==> src/rtl/instr_pkg.sv <==
// Shared LEGv8 encoding constants: op codes, opcode fields and immediate range limits.
// Imported by the encoder and by the decode/sign-extend logic.
package instr_pkg;

  typedef enum logic [3:0] {
    LSL  = 4'd0,
    LSR  = 4'd1,
    MUL  = 4'd2,
    ADDS = 4'd3,
    SUBS = 4'd4,
    LDUR = 4'd5,
    STUR = 4'd6,
    CBZ  = 4'd7,
    BLT  = 4'd8,
    B    = 4'd9,
    ADDI = 4'd10
  } op_e;

  localparam logic [10:0] OPC_LSL  = 11'b11010011011;
  localparam logic [10:0] OPC_LSR  = 11'b11010011010;
  localparam logic [10:0] OPC_MUL  = 11'b10011011000;
  localparam logic [10:0] OPC_ADDS = 11'b10101011000;
  localparam logic [10:0] OPC_SUBS = 11'b11101011000;
  localparam logic [10:0] OPC_LDUR = 11'b11111000010;
  localparam logic [10:0] OPC_STUR = 11'b11111000000;
  localparam logic [7:0]  OPC_CBZ  = 8'b10110100;
  localparam logic [7:0]  OPC_BLT  = 8'b01010100;
  localparam logic [5:0]  OPC_B    = 6'b000101;
  localparam logic [9:0]  OPC_ADDI = 10'b1001000100;

  localparam logic [4:0]  COND_LT  = 5'b01011;

  localparam logic [63:0]        SHAMT_MAX = 64'd63;
  localparam logic [63:0]        ADDI_MAX  = 64'd4095;
  localparam logic signed [63:0] D_MIN     = -64'sd256;
  localparam logic signed [63:0] D_MAX     = 64'sd255;
  localparam logic signed [63:0] CB_MIN    = -64'sd262144;
  localparam logic signed [63:0] CB_MAX    = 64'sd262143;
  localparam logic signed [63:0] B_MIN     = -64'sd33554432;
  localparam logic signed [63:0] B_MAX     = 64'sd33554431;

  localparam logic [1:0] ERR_RANGE = 2'b01;
  localparam logic [1:0] ERR_OP    = 2'b10;

  function automatic logic in_srange(input logic signed [63:0] v,
                                     input logic signed [63:0] lo,
                                     input logic signed [63:0] hi);
    return (v >= lo) && (v <= hi);
  endfunction

endpackage

==> src/rtl/instr_fifo2.sv <==
// Two-entry FIFO carrying {addr, instr}; simultaneous push/pop allowed when full.
module instr_fifo2 #(
  parameter int W     = 44,
  parameter int DEPTH = 2
) (
  input  logic         clk,
  input  logic         reset,
  input  logic         flush,
  input  logic         push,
  input  logic         pop,
  input  logic [W-1:0] data_in,
  output logic [W-1:0] data_out,
  output logic [1:0]   count,
  output logic         valid
);

  logic [W-1:0] mem [2];
  logic         wr_ptr;
  logic         rd_ptr;
  logic         do_pop;
  logic         do_push;

  assign valid   = (count != 2'd0);
  assign do_pop  = pop && valid;
  assign do_push = push && ((count != 2'd2) || do_pop);
  assign data_out = valid ? mem[rd_ptr] : '0;

  always_ff @(posedge clk or posedge reset) begin
    if (reset) begin
      mem[0] <= '0;
      mem[1] <= '0;
      wr_ptr <= 1'b0;
      rd_ptr <= 1'b0;
      count  <= '0;
    end else if (flush) begin
      wr_ptr <= 1'b0;
      rd_ptr <= 1'b0;
      count  <= '0;
    end else begin
      if (do_push) begin
        mem[wr_ptr] <= data_in;
        wr_ptr      <= ~wr_ptr;
      end
      if (do_pop) rd_ptr <= ~rd_ptr;
      count <= count + 2'(do_push) - 2'(do_pop);
    end
  end

  always_ff @(posedge clk) begin
    if (!reset) assert (DEPTH == 2 && count <= 2'd2);
  end

endmodule

==> src/rtl/instr_encoder.sv <==
// Packs op/registers/immediate into a LEGv8 word, range-checks the immediate,
// and queues accepted words with an auto-incrementing byte address.
module instr_encoder
  import instr_pkg::*;
#(
  parameter int ADDR_W = 12,
  parameter int DEPTH  = 2
) (
  input  logic              clk,
  input  logic              reset,
  input  logic              clear,
  input  logic              in_valid,
  output logic              in_ready,
  input  logic [3:0]        in_op,
  input  logic [4:0]        in_rd,
  input  logic [4:0]        in_rn,
  input  logic [4:0]        in_rm,
  input  logic [63:0]       in_imm,
  output logic              out_valid,
  input  logic              out_ready,
  output logic [31:0]       out_instr,
  output logic [ADDR_W-1:0] out_addr,
  output logic              err,
  output logic [1:0]        err_code,
  output logic [15:0]       emit_count
);

  op_e               op;
  logic [10:0]       r_opc;
  logic [31:0]       instr;
  logic              op_ok;
  logic              imm_ok;
  logic              accept;
  logic              push;
  logic              reject;
  logic [1:0]        count;
  logic [ADDR_W-1:0] addr;

  assign op       = op_e'(in_op);
  assign in_ready = (count < 2'd2);
  assign accept   = in_valid && in_ready;
  assign push     = accept && !clear && op_ok && imm_ok;
  assign reject   = accept && !clear && !(op_ok && imm_ok);

  always_comb begin
    r_opc = '0;
    case (op)
      LSL:     r_opc = OPC_LSL;
      LSR:     r_opc = OPC_LSR;
      MUL:     r_opc = OPC_MUL;
      ADDS:    r_opc = OPC_ADDS;
      SUBS:    r_opc = OPC_SUBS;
      default: r_opc = '0;
    endcase
  end

  // Field extraction mirrors what the decoder pulls back out of each format.
  always_comb begin
    instr  = '0;
    op_ok  = 1'b1;
    imm_ok = 1'b0;
    case (op)
      LSL, LSR, MUL, ADDS, SUBS: begin
        instr  = {r_opc, in_rm, in_imm[5:0], in_rn, in_rd};
        imm_ok = (in_imm <= SHAMT_MAX);
      end
      LDUR, STUR: begin
        instr  = {(op == LDUR) ? OPC_LDUR : OPC_STUR, in_imm[8:0], 2'b00, in_rn, in_rd};
        imm_ok = in_srange(in_imm, D_MIN, D_MAX);
      end
      CBZ: begin
        instr  = {OPC_CBZ, in_imm[18:0], in_rd};
        imm_ok = in_srange(in_imm, CB_MIN, CB_MAX);
      end
      BLT: begin
        instr  = {OPC_BLT, in_imm[18:0], COND_LT};
        imm_ok = in_srange(in_imm, CB_MIN, CB_MAX);
      end
      B: begin
        instr  = {OPC_B, in_imm[25:0]};
        imm_ok = in_srange(in_imm, B_MIN, B_MAX);
      end
      ADDI: begin
        instr  = {OPC_ADDI, in_imm[11:0], in_rn, in_rd};
        imm_ok = (in_imm <= ADDI_MAX);
      end
      default: op_ok = 1'b0;
    endcase
  end

  always_ff @(posedge clk or posedge reset) begin
    if (reset) begin
      addr       <= '0;
      emit_count <= '0;
      err        <= 1'b0;
      err_code   <= '0;
    end else if (clear) begin
      addr       <= '0;
      emit_count <= '0;
      err        <= 1'b0;
      err_code   <= '0;
    end else begin
      err <= reject;
      if (reject) err_code <= op_ok ? ERR_RANGE : ERR_OP;
      if (push) begin
        addr       <= addr + ADDR_W'(4);
        emit_count <= emit_count + 16'd1;
      end
    end
  end

  instr_fifo2 #(
    .W     (ADDR_W + 32),
    .DEPTH (DEPTH)
  ) u_fifo (
    .clk      (clk),
    .reset    (reset),
    .flush    (clear),
    .push     (push),
    .pop      (out_ready),
    .data_in  ({addr, instr}),
    .data_out ({out_addr, out_instr}),
    .count    (count),
    .valid    (out_valid)
  );

endmodule

==> config.mk <==
export PLATFORM = ihp-sg13g2
export DESIGN_NAME = instr_encoder
export DESIGN_NICKNAME = d
export VERILOG_FILES = /design/src/rtl/instr_pkg.sv /design/src/rtl/instr_fifo2.sv /design/src/rtl/instr_encoder.sv
export SDC_FILE = /design/constraint.sdc
export NUM_CORES = 1
export LEC_CHECK = 0
export BUFFER_PORTS_ARGS = -buffer_cell sg13g2_buf_2
export CAP_MARGIN = 20
export CORE_MARGIN = 20
export CORE_UTILIZATION = 35
export CTS_BUF_LIST = sg13g2_buf_16
export DETAILED_ROUTE_END_ITERATION = 7
export GPL_ROUTABILITY_DRIVEN = 0
export PLACE_DENSITY = 0.55
export SLEW_MARGIN = 40
export SYNTH_ARGS = -nofsm -noshare
export SYNTH_HDL_FRONTEND = slang
export SYNTH_SLANG_ARGS = --single-unit
==> constraint.sdc <==
create_clock -name clk -period 3.64 [get_ports clk]
set_input_delay 0.728 -clock clk [delete_from_list [all_inputs] [get_ports clk]]
set_output_delay 0.728 -clock clk [all_outputs]
set_load 0.1 [all_outputs]
==> impl_metrics.yaml, run 1 <==
worst_setup_path:
  cp.required_ns: 3.80
  cp.arrival_ns: 2.80
  cp-end-kind: "flop"
  critical-path-max-stage-delay_ns: 0.28
  start_kind: "primary input"
  crit_chain: "buf_2 -> buf_1 -> inv_2 -> nor4_2 -> and2_1 -> a22oi_1 -> o21ai_1 -> o21ai_1 -> or2_1 -> buf_1 -> buf_1 -> mux2_1"
  path_max_fanout: 8
  cp_common_cell: "buf_1"
  cpMaxStageDelayCell: "nor4_2"
  criticalPathCategory: "primary input to flop"
logic_synthesis:
  netlist_area_um2: 11900
  synth-main-ff-cell: "dfrbpq_1"
  ys_seq_elements: 117
  syn_avg_cell_area_um2: 16.9
  synth_warnings: 1
  yosysSeqAreaShare_pct: 48.2
  synth_cells: 703
  ys_types: 31
sta:
  tightestPinTransition_ns: 0.460
  period_share_pct: 72.4
  finalSetupTns_ns: 0
  rsz0062_at_grt: "false"
  setup_ws_ns: 1.00
  finClkSkew_ns: 0.00688
  period_needed_ns: 2.64
  fmax_mhz: 379
  drv_fanout: 1
  max_slew_margin_pct: 81.6
  drv_slew: 0
  hold_violations: 0
  setup-violations-final: 0
layout:
  final_util_pct: 46.9
  antenna_cells: 0
  layoutNonFillerInstCount: 941
  nFillCells: 1941
  layout-drive-gt1-share_pct: 21.9
  area_growth_pct: 31.5
  final_nets: 1020
global_routing:
  grt_usage_pct: 7.52
  gr-total-overflow: 0
  grt_max_degree: 17
  grt_pass1_vias: 6295
  grt_pass1_wl_um: 43600
  antenna_found_initial: 0
floorplan:
  num_rows: 48
  fp.dieH_um: 224
  core_area_um2: 33400
  tapCellCount: 0
  die_x_um: 224
  initial_core_util_pct: 35.7
  io_pins: 153
  die_area_um2: 50400
drt:
  vias_per_cell: 6.09
  wl_per_cell_um: 30.1
  drt-metal2-wl_um: 14800
  routed_wl_um: 28300
  drcViolationCount: 0
  drt_iter0_markers: 278
  wl_metal3_um: 13100
  ant_nets: 0
  metal4_length_um: 357
  drtPass1Iterations: 4
  vias: 5734
clock_tree:
  clk_pin_slew_ns: 0.02
  clk_latency_ns: 0.28
  clock-sinks: 117
  postCtsHoldBufs: 0
  htreeDepth: 5
  cts_buffers: 49
  cts-resized-gates: 0
  cts_setup_buffers: 0
  cts_tree: "built"
  clk_path_buf_depth: 3
  cts-root-buf: "buf_16"
run:
  maxCapViolCount: 0
place:
  post-place-ws_ns: 0.729
  place_inst: 881
  dp_hpwl_um: 22300
  port_buffers: 150
pwr:
  power_leakage_nw: 1220
  peakVddDrop_uv: 5350
  p_per_area_nw_per_um2: 286
hold_path:
  hold_path_class: "flop to flop"
outcome:
  violations: "fanout limit"
  outcome: "complete, but fails checks"
==> cell families (layout without fill, tap and decap cells) <==
family | Yosys count | in the layout | share of synthesized area [%]
AND/OR/NAND/NOR | 291 | 291 | 22.0
AO/OA/AOI/OAI | 134 | 134 | 10.9
multiplexers | 89 | 89 | 13.6
other | 1 | 2 | 0.0610
XOR/XNOR | 7 | 7 | 0.854
buffers and inverters | 64 | 301 | 4.50
flip-flops | 117 | 117 | 48.2
==> where the power goes <==
part | switching [mW] | total [mW] | internal, mW
sequential | 0.000530 | 1.75 | 1.75
clock | 0.624 | 2.58 | 1.95
combinational | 0.0986 | 0.151 | 0.0524
total | 0.723 | 4.48 | 3.75
==> cells in the mapped netlist (9+ instances only) <==
library cell / number / area share [%]
a21oi_1: 64 / 4.9
nand2_1: 91 / 5.6
or3_1: 16 / 1.7
mux2_1: 89 / 14
nand3_1: 22 / 1.7
a22oi_1: 29 / 2.6
and2_1: 11 / 0.84
nor2_1: 25 / 1.5
inv_1: 13 / 0.59
o21ai_1: 34 / 2.6
dfrbpq_1: 117 / 48
nor4_1: 13 / 1.2
nor2b_1: 12 / 0.91
buf_4: 9 / 1.1
nand4_1: 18 / 1.6
buf_1: 32 / 2.0
nand2b_1: 59 / 4.5
==> through the flow <==
stage | hold slack, ns | power, mW | cell area [um2]
5_1_grt | 0.320 | 4.57 | 15700
3_5_place_dp | 0.310 | 1.91 | 13400
4_1_cts | 0.315 | 4.49 | 15700
6_report | 0.305 | 4.48 | 15700
3_3_place_gp | 0.304 | 1.91 | 13400
2_1_floorplan | 0.299 | 1.84 | 11900
==> metal layers <==
layer	vias to the layer above	part of all wire [%]	track usage (%)
Metal4	0	1.3	0
Metal2	2643	52	18.0
Metal5	-	0	0
Metal1	3033	-	-
Metal3	58	46	12.6
==> cell usage in the layout, fill, tap and decap left out, types with 7 or more instances in the layout <==
master    count
a21o_1        7
a21oi_1      64
a22oi_1      29
and2_1       11
buf_1        75
buf_16       49
buf_2       151
dfrbpq_1    117
inv_1        24
mux2_1       89
nand2_1      91
nand2b_1     59
nand3_1      22
nand4_1      18
nor2_1       25
nor2b_1      12
nor3_1        7
nor4_1       13
o21ai_1      34
or3_1        16
==> layout make-up <==
cell class	instances	area (um2)	share of cell area [%]
multi-input cells	521	5630	35.9
repair buffers	226	1910	12.2
flip-flops and latches	117	5730	36.6
tie cells	2	14.5	0.0927
inverters	15	85.3	0.545
clock inverters	11	59.9	0.382
clock buffers	49	2220	14.2
==> flip-flops by register name, summed over array words and instances (netlist names) <==
register,count
u_fifo.mem,84
emit_count,16
addr,10
err_code,2
u_fifo.count,2
err,1
u_fifo.rd_ptr,1
u_fifo.wr_ptr,1
==> worst max-delay path, delay by kind of cell <==
kind	cells	cell delay (ns)
AOI/OAI and AO/OA	3	0.46
buffers and inverters	5	0.77
muxes	1	0.17
and+or+nand+nor	3	0.66
==> path summary, 6_finish.rpt <==
kind                                from        endpoint  slack, ns  cells after the start
setup / recovery                in_op[0]  u_fifo.mem[34]       1.00                     12
hold / removal               err_code[0]     err_code[0]       0.31                      2
setup reg to reg           emit_count[1]  emit_count[14]       2.01                      8
hold reg to reg              err_code[0]     err_code[0]       0.31                      2
max in group asynchronous          reset  u_fifo.mem[61]       1.99                      6
min in group asynchronous          reset  u_fifo.mem[39]       0.78                      2
No activity file was read; power rests on OpenSTA's default activity.
==> run 2, diff against run 1 <==
- ABC_AREA: not set -> 1
- clock period: 3.64 -> 2.67 ns (I/O delays scaled with it)
==> run 2 against run 1 <==
Net effect:
- the flow still finishes with violations (fanout limit)
- final cell count increased by 26%
- worst hold slack got worse by 0.016 ns
- utilization decreased by 0.27 points
- power increased by 35%
- die area increased by 4.4%
- setup slack got worse by 0.46 ns
- first-iteration DRC count decreased by 13%
- non-clock buffer count increased by 31
- largest cell class unchanged
==> impl_metrics.yaml, run 2 <==
outcome:
  outcome: "complete, but fails checks"
  violations: "fanout limit"
logic_synthesis:
  synthTopCellsByCount: "245 x nand2_1, 118 x nor2_1, 117 x dfrbpq_1"
  synth_warnings: 1
  yosysMostFrequentCell: "nand2_1"
  synth_cells: 930
  yosys.area.top_type: "dfrbpq_1"
  syn_avg_cell_area_um2: 13.5
  ys_types: 27
  yosysSeqAreaShare_pct: 45.7
  synthTopCellsByArea: "dfrbpq_1 46%, nand2_1 14%, nor2_1 6.8%"
  ys_seq_elements: 117
  synth-main-ff-cell: "dfrbpq_1"
  synth_top_area_share_pct: 45.7
  netlist_area_um2: 12500
drt:
  drt-metal2-wl_um: 15800
  drcViolationCount: 0
  metal4_length_um: 325
  drtPass1Iterations: 5
  routed_wl_um: 31300
  top_layer_used: "Metal4"
  wl_metal3_um: 15200
  drt_iter0_markers: 242
  vias: 6814
  ant_nets: 0
  wl_per_cell_um: 26.4
  vias_per_cell: 5.74
layout:
  final_nets: 1267
  nFillCells: 2132
  final_util_pct: 46.7
  reg_top3: "u_fifo.mem (84), emit_count (16), addr (10)"
  largest_reg_flops: 84
  antenna_cells: 0
  layout_common_cells: "245 x nand2_1, 158 x buf_2, 118 x nor2_1"
  regMostFlops: "u_fifo.mem"
  final_common_cell: "nand2_1"
  area_growth_pct: 30.0
  layout-drive-gt1-share_pct: 18.2
floorplan:
  die_area_um2: 52600
  tapCellCount: 0
  io_pins: 153
  num_rows: 49
  die_x_um: 229
  core_area_um2: 34900
  fp.dieH_um: 229
  initial_core_util_pct: 35.9
pwr:
  peakVddDrop_uv: 7020
  power_mw: 6.05
  pwr-share-seq_pct: 37.6
  p_per_area_nw_per_um2: 371
  p_sw_share_pct: 17.2
  power_leakage_nw: 1270
  power_switching_mw: 1.04
  p_comb_share_pct: 4.2
  p_int_mw: 5.01
  clkPwrFrac_pct: 58.2
global_routing:
  antenna_found_initial: 0
  grt_usage_pct: 8.01
  gr-total-overflow: 0
  grt_pass1_wl_um: 48400
  grt_pass1_vias: 7181
  grt_max_degree: 17
sta:
  max_slew_margin_pct: 85.1
  setup_ws_ns: 0.541
  fmax_mhz: 470
  finClkSkew_ns: 0.00448
  period_share_pct: 79.7
  drv_fanout: 1
  drv_slew: 0
  tightestPinTransition_ns: 0.373
  holdWs_ns: 0.289
  hold_violations: 0
  finalSetupTns_ns: 0
  rsz0062_at_grt: "false"
  setup-violations-final: 0
  period_needed_ns: 2.13
worst_setup_path:
  cp.required_ns: 2.82
  path_max_fanout: 8
  start_kind: "primary input"
  criticalPathCategory: "primary input to flop"
  cp-end-kind: "flop"
  cp.arrival_ns: 2.28
clock_tree:
  htreeDepth: 5
  clk_pin_slew_ns: 0.02
  cts-root-buf: "buf_16"
  cts-resized-gates: 0
  clock-sinks: 117
  postCtsHoldBufs: 0
  cts_setup_buffers: 0
  clk_path_buf_depth: 3
  clk_latency_ns: 0.29
  cts_tree: "built"
  cts_buffers: 49
place:
  dp_hpwl_um: 25100
  post-place-ws_ns: 0.263
  port_buffers: 150
run:
  maxCapViolCount: 0
hold_path:
  hold_path_class: "flop to flop"
-- run 2: cell count changes in the layout (fill, tap and decap cells not counted), moves of 12 or more --
| cell | delta |
|---|---|
| a21oi_1 | -36 |
| a221oi_1 | +42 |
| buf_1 | +24 |
| inv_1 | +85 |
| mux2_1 | -89 |
| nand2_1 | +154 |
| nand2b_1 | -57 |
| nand3_1 | +68 |
| nor2_1 | +93 |
| nor4_1 | -12 |
| o21ai_1 | +36 |
| or3_1 | -16 |
-- run 2: cells by family (layout without fill, tap and decap cells) --
kind of cell           Yosys count  count (layout)  share of synthesized area, %
buffers and inverters          160             417                          9.76
AO/OA/AOI/OAI                  159             159                          13.6
XOR/XNOR                         2               2                         0.232
flip-flops                     117             117                          45.7
AND/OR/NAND/NOR                491             491                          30.6
other                            1               2                        0.0579
-- run 2: layout make-up --
class | count | area, um2 | area share (%)
Clock inverter | 11 | 59.9 | 0.367
Clock buffer | 49 | 2220 | 13.6
Tie cell | 2 | 14.5 | 0.0890
Sequential cell | 117 | 5730 | 35.2
Timing Repair Buffer | 257 | 2150 | 13.2
Inverter | 100 | 548 | 3.36
Multi-Input combinational cell | 652 | 5570 | 34.2
-- run 2: worst paths after layout --
check / from / to / depth (start not counted) / slack, ns
min in group asynchronous: reset / err_code[0] / 2 / 0.51
setup reg to reg: addr[3] / addr[11] / 11 / 1.10
hold / removal: u_fifo.mem[50] / u_fifo.mem[50] / 2 / 0.29
max in group asynchronous: reset / u_fifo.mem[87] / 5 / 1.47
setup / recovery: in_op[3] / u_fifo.mem[21] / 14 / 0.54
hold reg to reg: u_fifo.mem[50] / u_fifo.mem[50] / 2 / 0.29
-- run 2: through the flow --
step                      cell area [um2]  cells
after floorplan                     12500    931
after global placement              14000   1128
after detailed placement            14000   1128
after CTS                           16300   1188
after global routing                16300   1188
final                               16300   1188
-- run 2: power by group through the flow --
| stage | registers [mW] | clock network [mW] | logic (mW) |
|---|---|---|---|
| after global routing | 2.28 | 3.63 | 0.284 |
| after detailed placement | 2.29 | 0 | 0.254 |
| after global placement | 2.29 | 0 | 0.253 |
| after floorplan | 2.30 | 0 | 0.133 |
| final | 2.28 | 3.52 | 0.256 |
| after CTS | 2.28 | 3.54 | 0.255 |
-- run 2: worst max-delay path: stages --
cell and delay [ns]:
buf_2 0.09, inv_2 0.05, nand2_1 0.09, o21ai_1 0.34
nor2_1 0.11, nor3_1 0.11, nor2_1 0.06, nand2_1 0.07
nand2_1 0.11, nor2_2 0.17, buf_1 0.21, buf_1 0.19
nand2_1 0.08, o21ai_1 0.04
-- run 2: routing by layer --
metal | up-vias | GRT usage (%)
Metal2 | 3074 | 18.4
Metal5 | - | 0
Metal4 | 0 | 0
Metal1 | 3661 | -
Metal3 | 79 | 14.0
==> run 3, diff against run 2 <==
- ABC_AREA: 1 -> 0
- clock period: 2.67 -> 2.2 ns (I/O delays scaled with it)
==> run 3 against run 2 <==
Net effect:
- the flow still finishes with violations (fanout limit)
- non-clock buffer count increased by 3
- routed wire length shrank 6.2%
- worst hold slack better by 0.024 ns
- clock power is 21% higher
- first-iteration DRC count down 13%
- sequential power rose by 27%
- global-route usage decreased by 0.39 points
- clock skew rose by 0.00087 ns
- die area down 4.2%
- final cell count down 18%
- setup slack got worse by 0.24 ns
- critical path type unchanged
- largest power group unchanged
==> impl_metrics.yaml, run 3 (synthesized netlist as in run 1, its figures left out) <==
clock_tree:
  clock-sinks: 117
  clk_pin_slew_ns: 0.02
  cts_setup_buffers: 0
  cts_tree: "built"
  cts-resized-gates: 0
  cts-root-buf: "buf_16"
  cts_buffers: 49
  clk_path_buf_depth: 3
  htreeDepth: 5
  postCtsHoldBufs: 0
  clk_latency_ns: 0.29
layout:
  nFillCells: 1917
  regMostFlops: "u_fifo.mem"
  largest_reg_flops: 84
  antenna_cells: 0
  reg_top3: "u_fifo.mem (84), emit_count (16), addr (10)"
  layout-drive-gt1-share_pct: 24.0
  area_growth_pct: 35.6
  final_util_pct: 48.4
  final_nets: 1054
  layout_common_cells: "160 x buf_2, 117 x dfrbpq_1, 91 x nand2_1"
  final_common_cell: "buf_2"
place:
  port_buffers: 150
  dp_hpwl_um: 23100
  post-place-ws_ns: 0.0175
global_routing:
  grt_pass1_wl_um: 43600
  grt_usage_pct: 7.62
  grt_max_degree: 17
  grt_pass1_vias: 6203
  antenna_found_initial: 0
  gr-total-overflow: 0
sta:
  setup-violations-final: 0
  finalSetupTns_ns: 0
  period_needed_ns: 1.90
  drv_fanout: 1
  period_share_pct: 86.4
  hold_violations: 0
  drv_slew: 0
  setup_ws_ns: 0.299
  fmax_mhz: 526
  max_slew_margin_pct: 84.1
  rsz0062_at_grt: "false"
  tightestPinTransition_ns: 0.400
  finClkSkew_ns: 0.00535
worst_setup_path:
  cp-end-kind: "flop"
  cp.required_ns: 2.36
  start_kind: "primary input"
  r2r-start: "emit_count[1]"
  reg2reg_to: "emit_count[15]"
  path_max_fanout: 8
  cp.arrival_ns: 2.06
  criticalPathCategory: "primary input to flop"
  r2r_cells: 8
  r2r_slack_ns: 0.65
floorplan:
  fp.dieH_um: 224
  io_pins: 153
  die_area_um2: 50400
  initial_core_util_pct: 35.7
  core_area_um2: 33400
  tapCellCount: 0
  num_rows: 48
  die_x_um: 224
pwr:
  p_per_area_nw_per_um2: 460
  power_leakage_nw: 1200
  peakVddDrop_uv: 7500
drt:
  ant_nets: 0
  vias: 5928
  wl_per_cell_um: 30.1
  routed_wl_um: 29400
  drcViolationCount: 0
  vias_per_cell: 6.08
  drtPass1Iterations: 4
  drt_iter0_markers: 210
hold_path:
  min_to: "u_fifo.mem[66]"
  hold_depth: 1
  hold_path_class: "flop to flop"
  hp-start: "u_fifo.mem[66]"
outcome:
  outcome: "complete, but fails checks"
  violations: "fanout limit"
run:
  maxCapViolCount: 0
run 3: final cells by class:
cell class / instances / area, um2 / share of cell area, %
clock buffers: 49 / 2220 / 13.8
repair buffers: 260 / 2390 / 14.8
inverters: 15 / 87.1 / 0.540
multi-input cells: 521 / 5630 / 34.9
clock inverters: 11 / 59.9 / 0.371
tie cells: 2 / 14.5 / 0.0900
flip-flops and latches: 117 / 5730 / 35.5
run 3: worst max path at each step:
stage	slack, ns	endpoint	from	cells after the start
3_5_place_dp	0.02	u_fifo.mem[54]	in_imm[37]	11
5_1_grt	0.12	u_fifo.mem[54]	in_imm[31]	11
2_1_floorplan	0.25	u_fifo.mem[75]	in_imm[37]	11
4_1_cts	0.25	out_instr[20]	u_fifo.count[1]	5
3_3_place_gp	0.06	u_fifo.mem[86]	in_imm[37]	11
6_report	0.30	u_fifo.mem[54]	in_imm[13]	12
run 3: critical path, cell delays in order:
cell and delay (ns):
buf_2 0.06, buf_1 0.10, nor4_1 0.26, nand2_1 0.10, nor3_1 0.13, a21oi_1 0.12, o21ai_1 0.15, o21ai_1 0.14
nor2_1 0.13, buf_4 0.17, buf_2 0.11, mux2_1 0.16
run 3: report_power, final:
part / internal, mW / switching (mW)
sequential: 2.89 / 0.00136
clock: 3.23 / 1.04
combinational: 0.0917 / 0.166
total: 6.21 / 1.21
run 3: layer usage:
layer   vias up  track usage, %  wire length, um
Metal5        -               0                0
Metal4        0               0              236
Metal3       67            12.8            13400
Metal2     2760            18.2            15800
Metal1     3101               -                -
run 3: per-stage QoR:
step | hold WS, ns | cells | power [mW] | area [um2]
CTS | 0.316 | 975 | 7.45 | 16100
detailed placement | 0.310 | 915 | 3.16 | 13900
global placement | 0.291 | 915 | 3.16 | 13900
floorplan | 0.299 | 704 | 3.04 | 11900
global route | 0.321 | 975 | 7.60 | 16100
finish | 0.313 | 975 | 7.42 | 16100
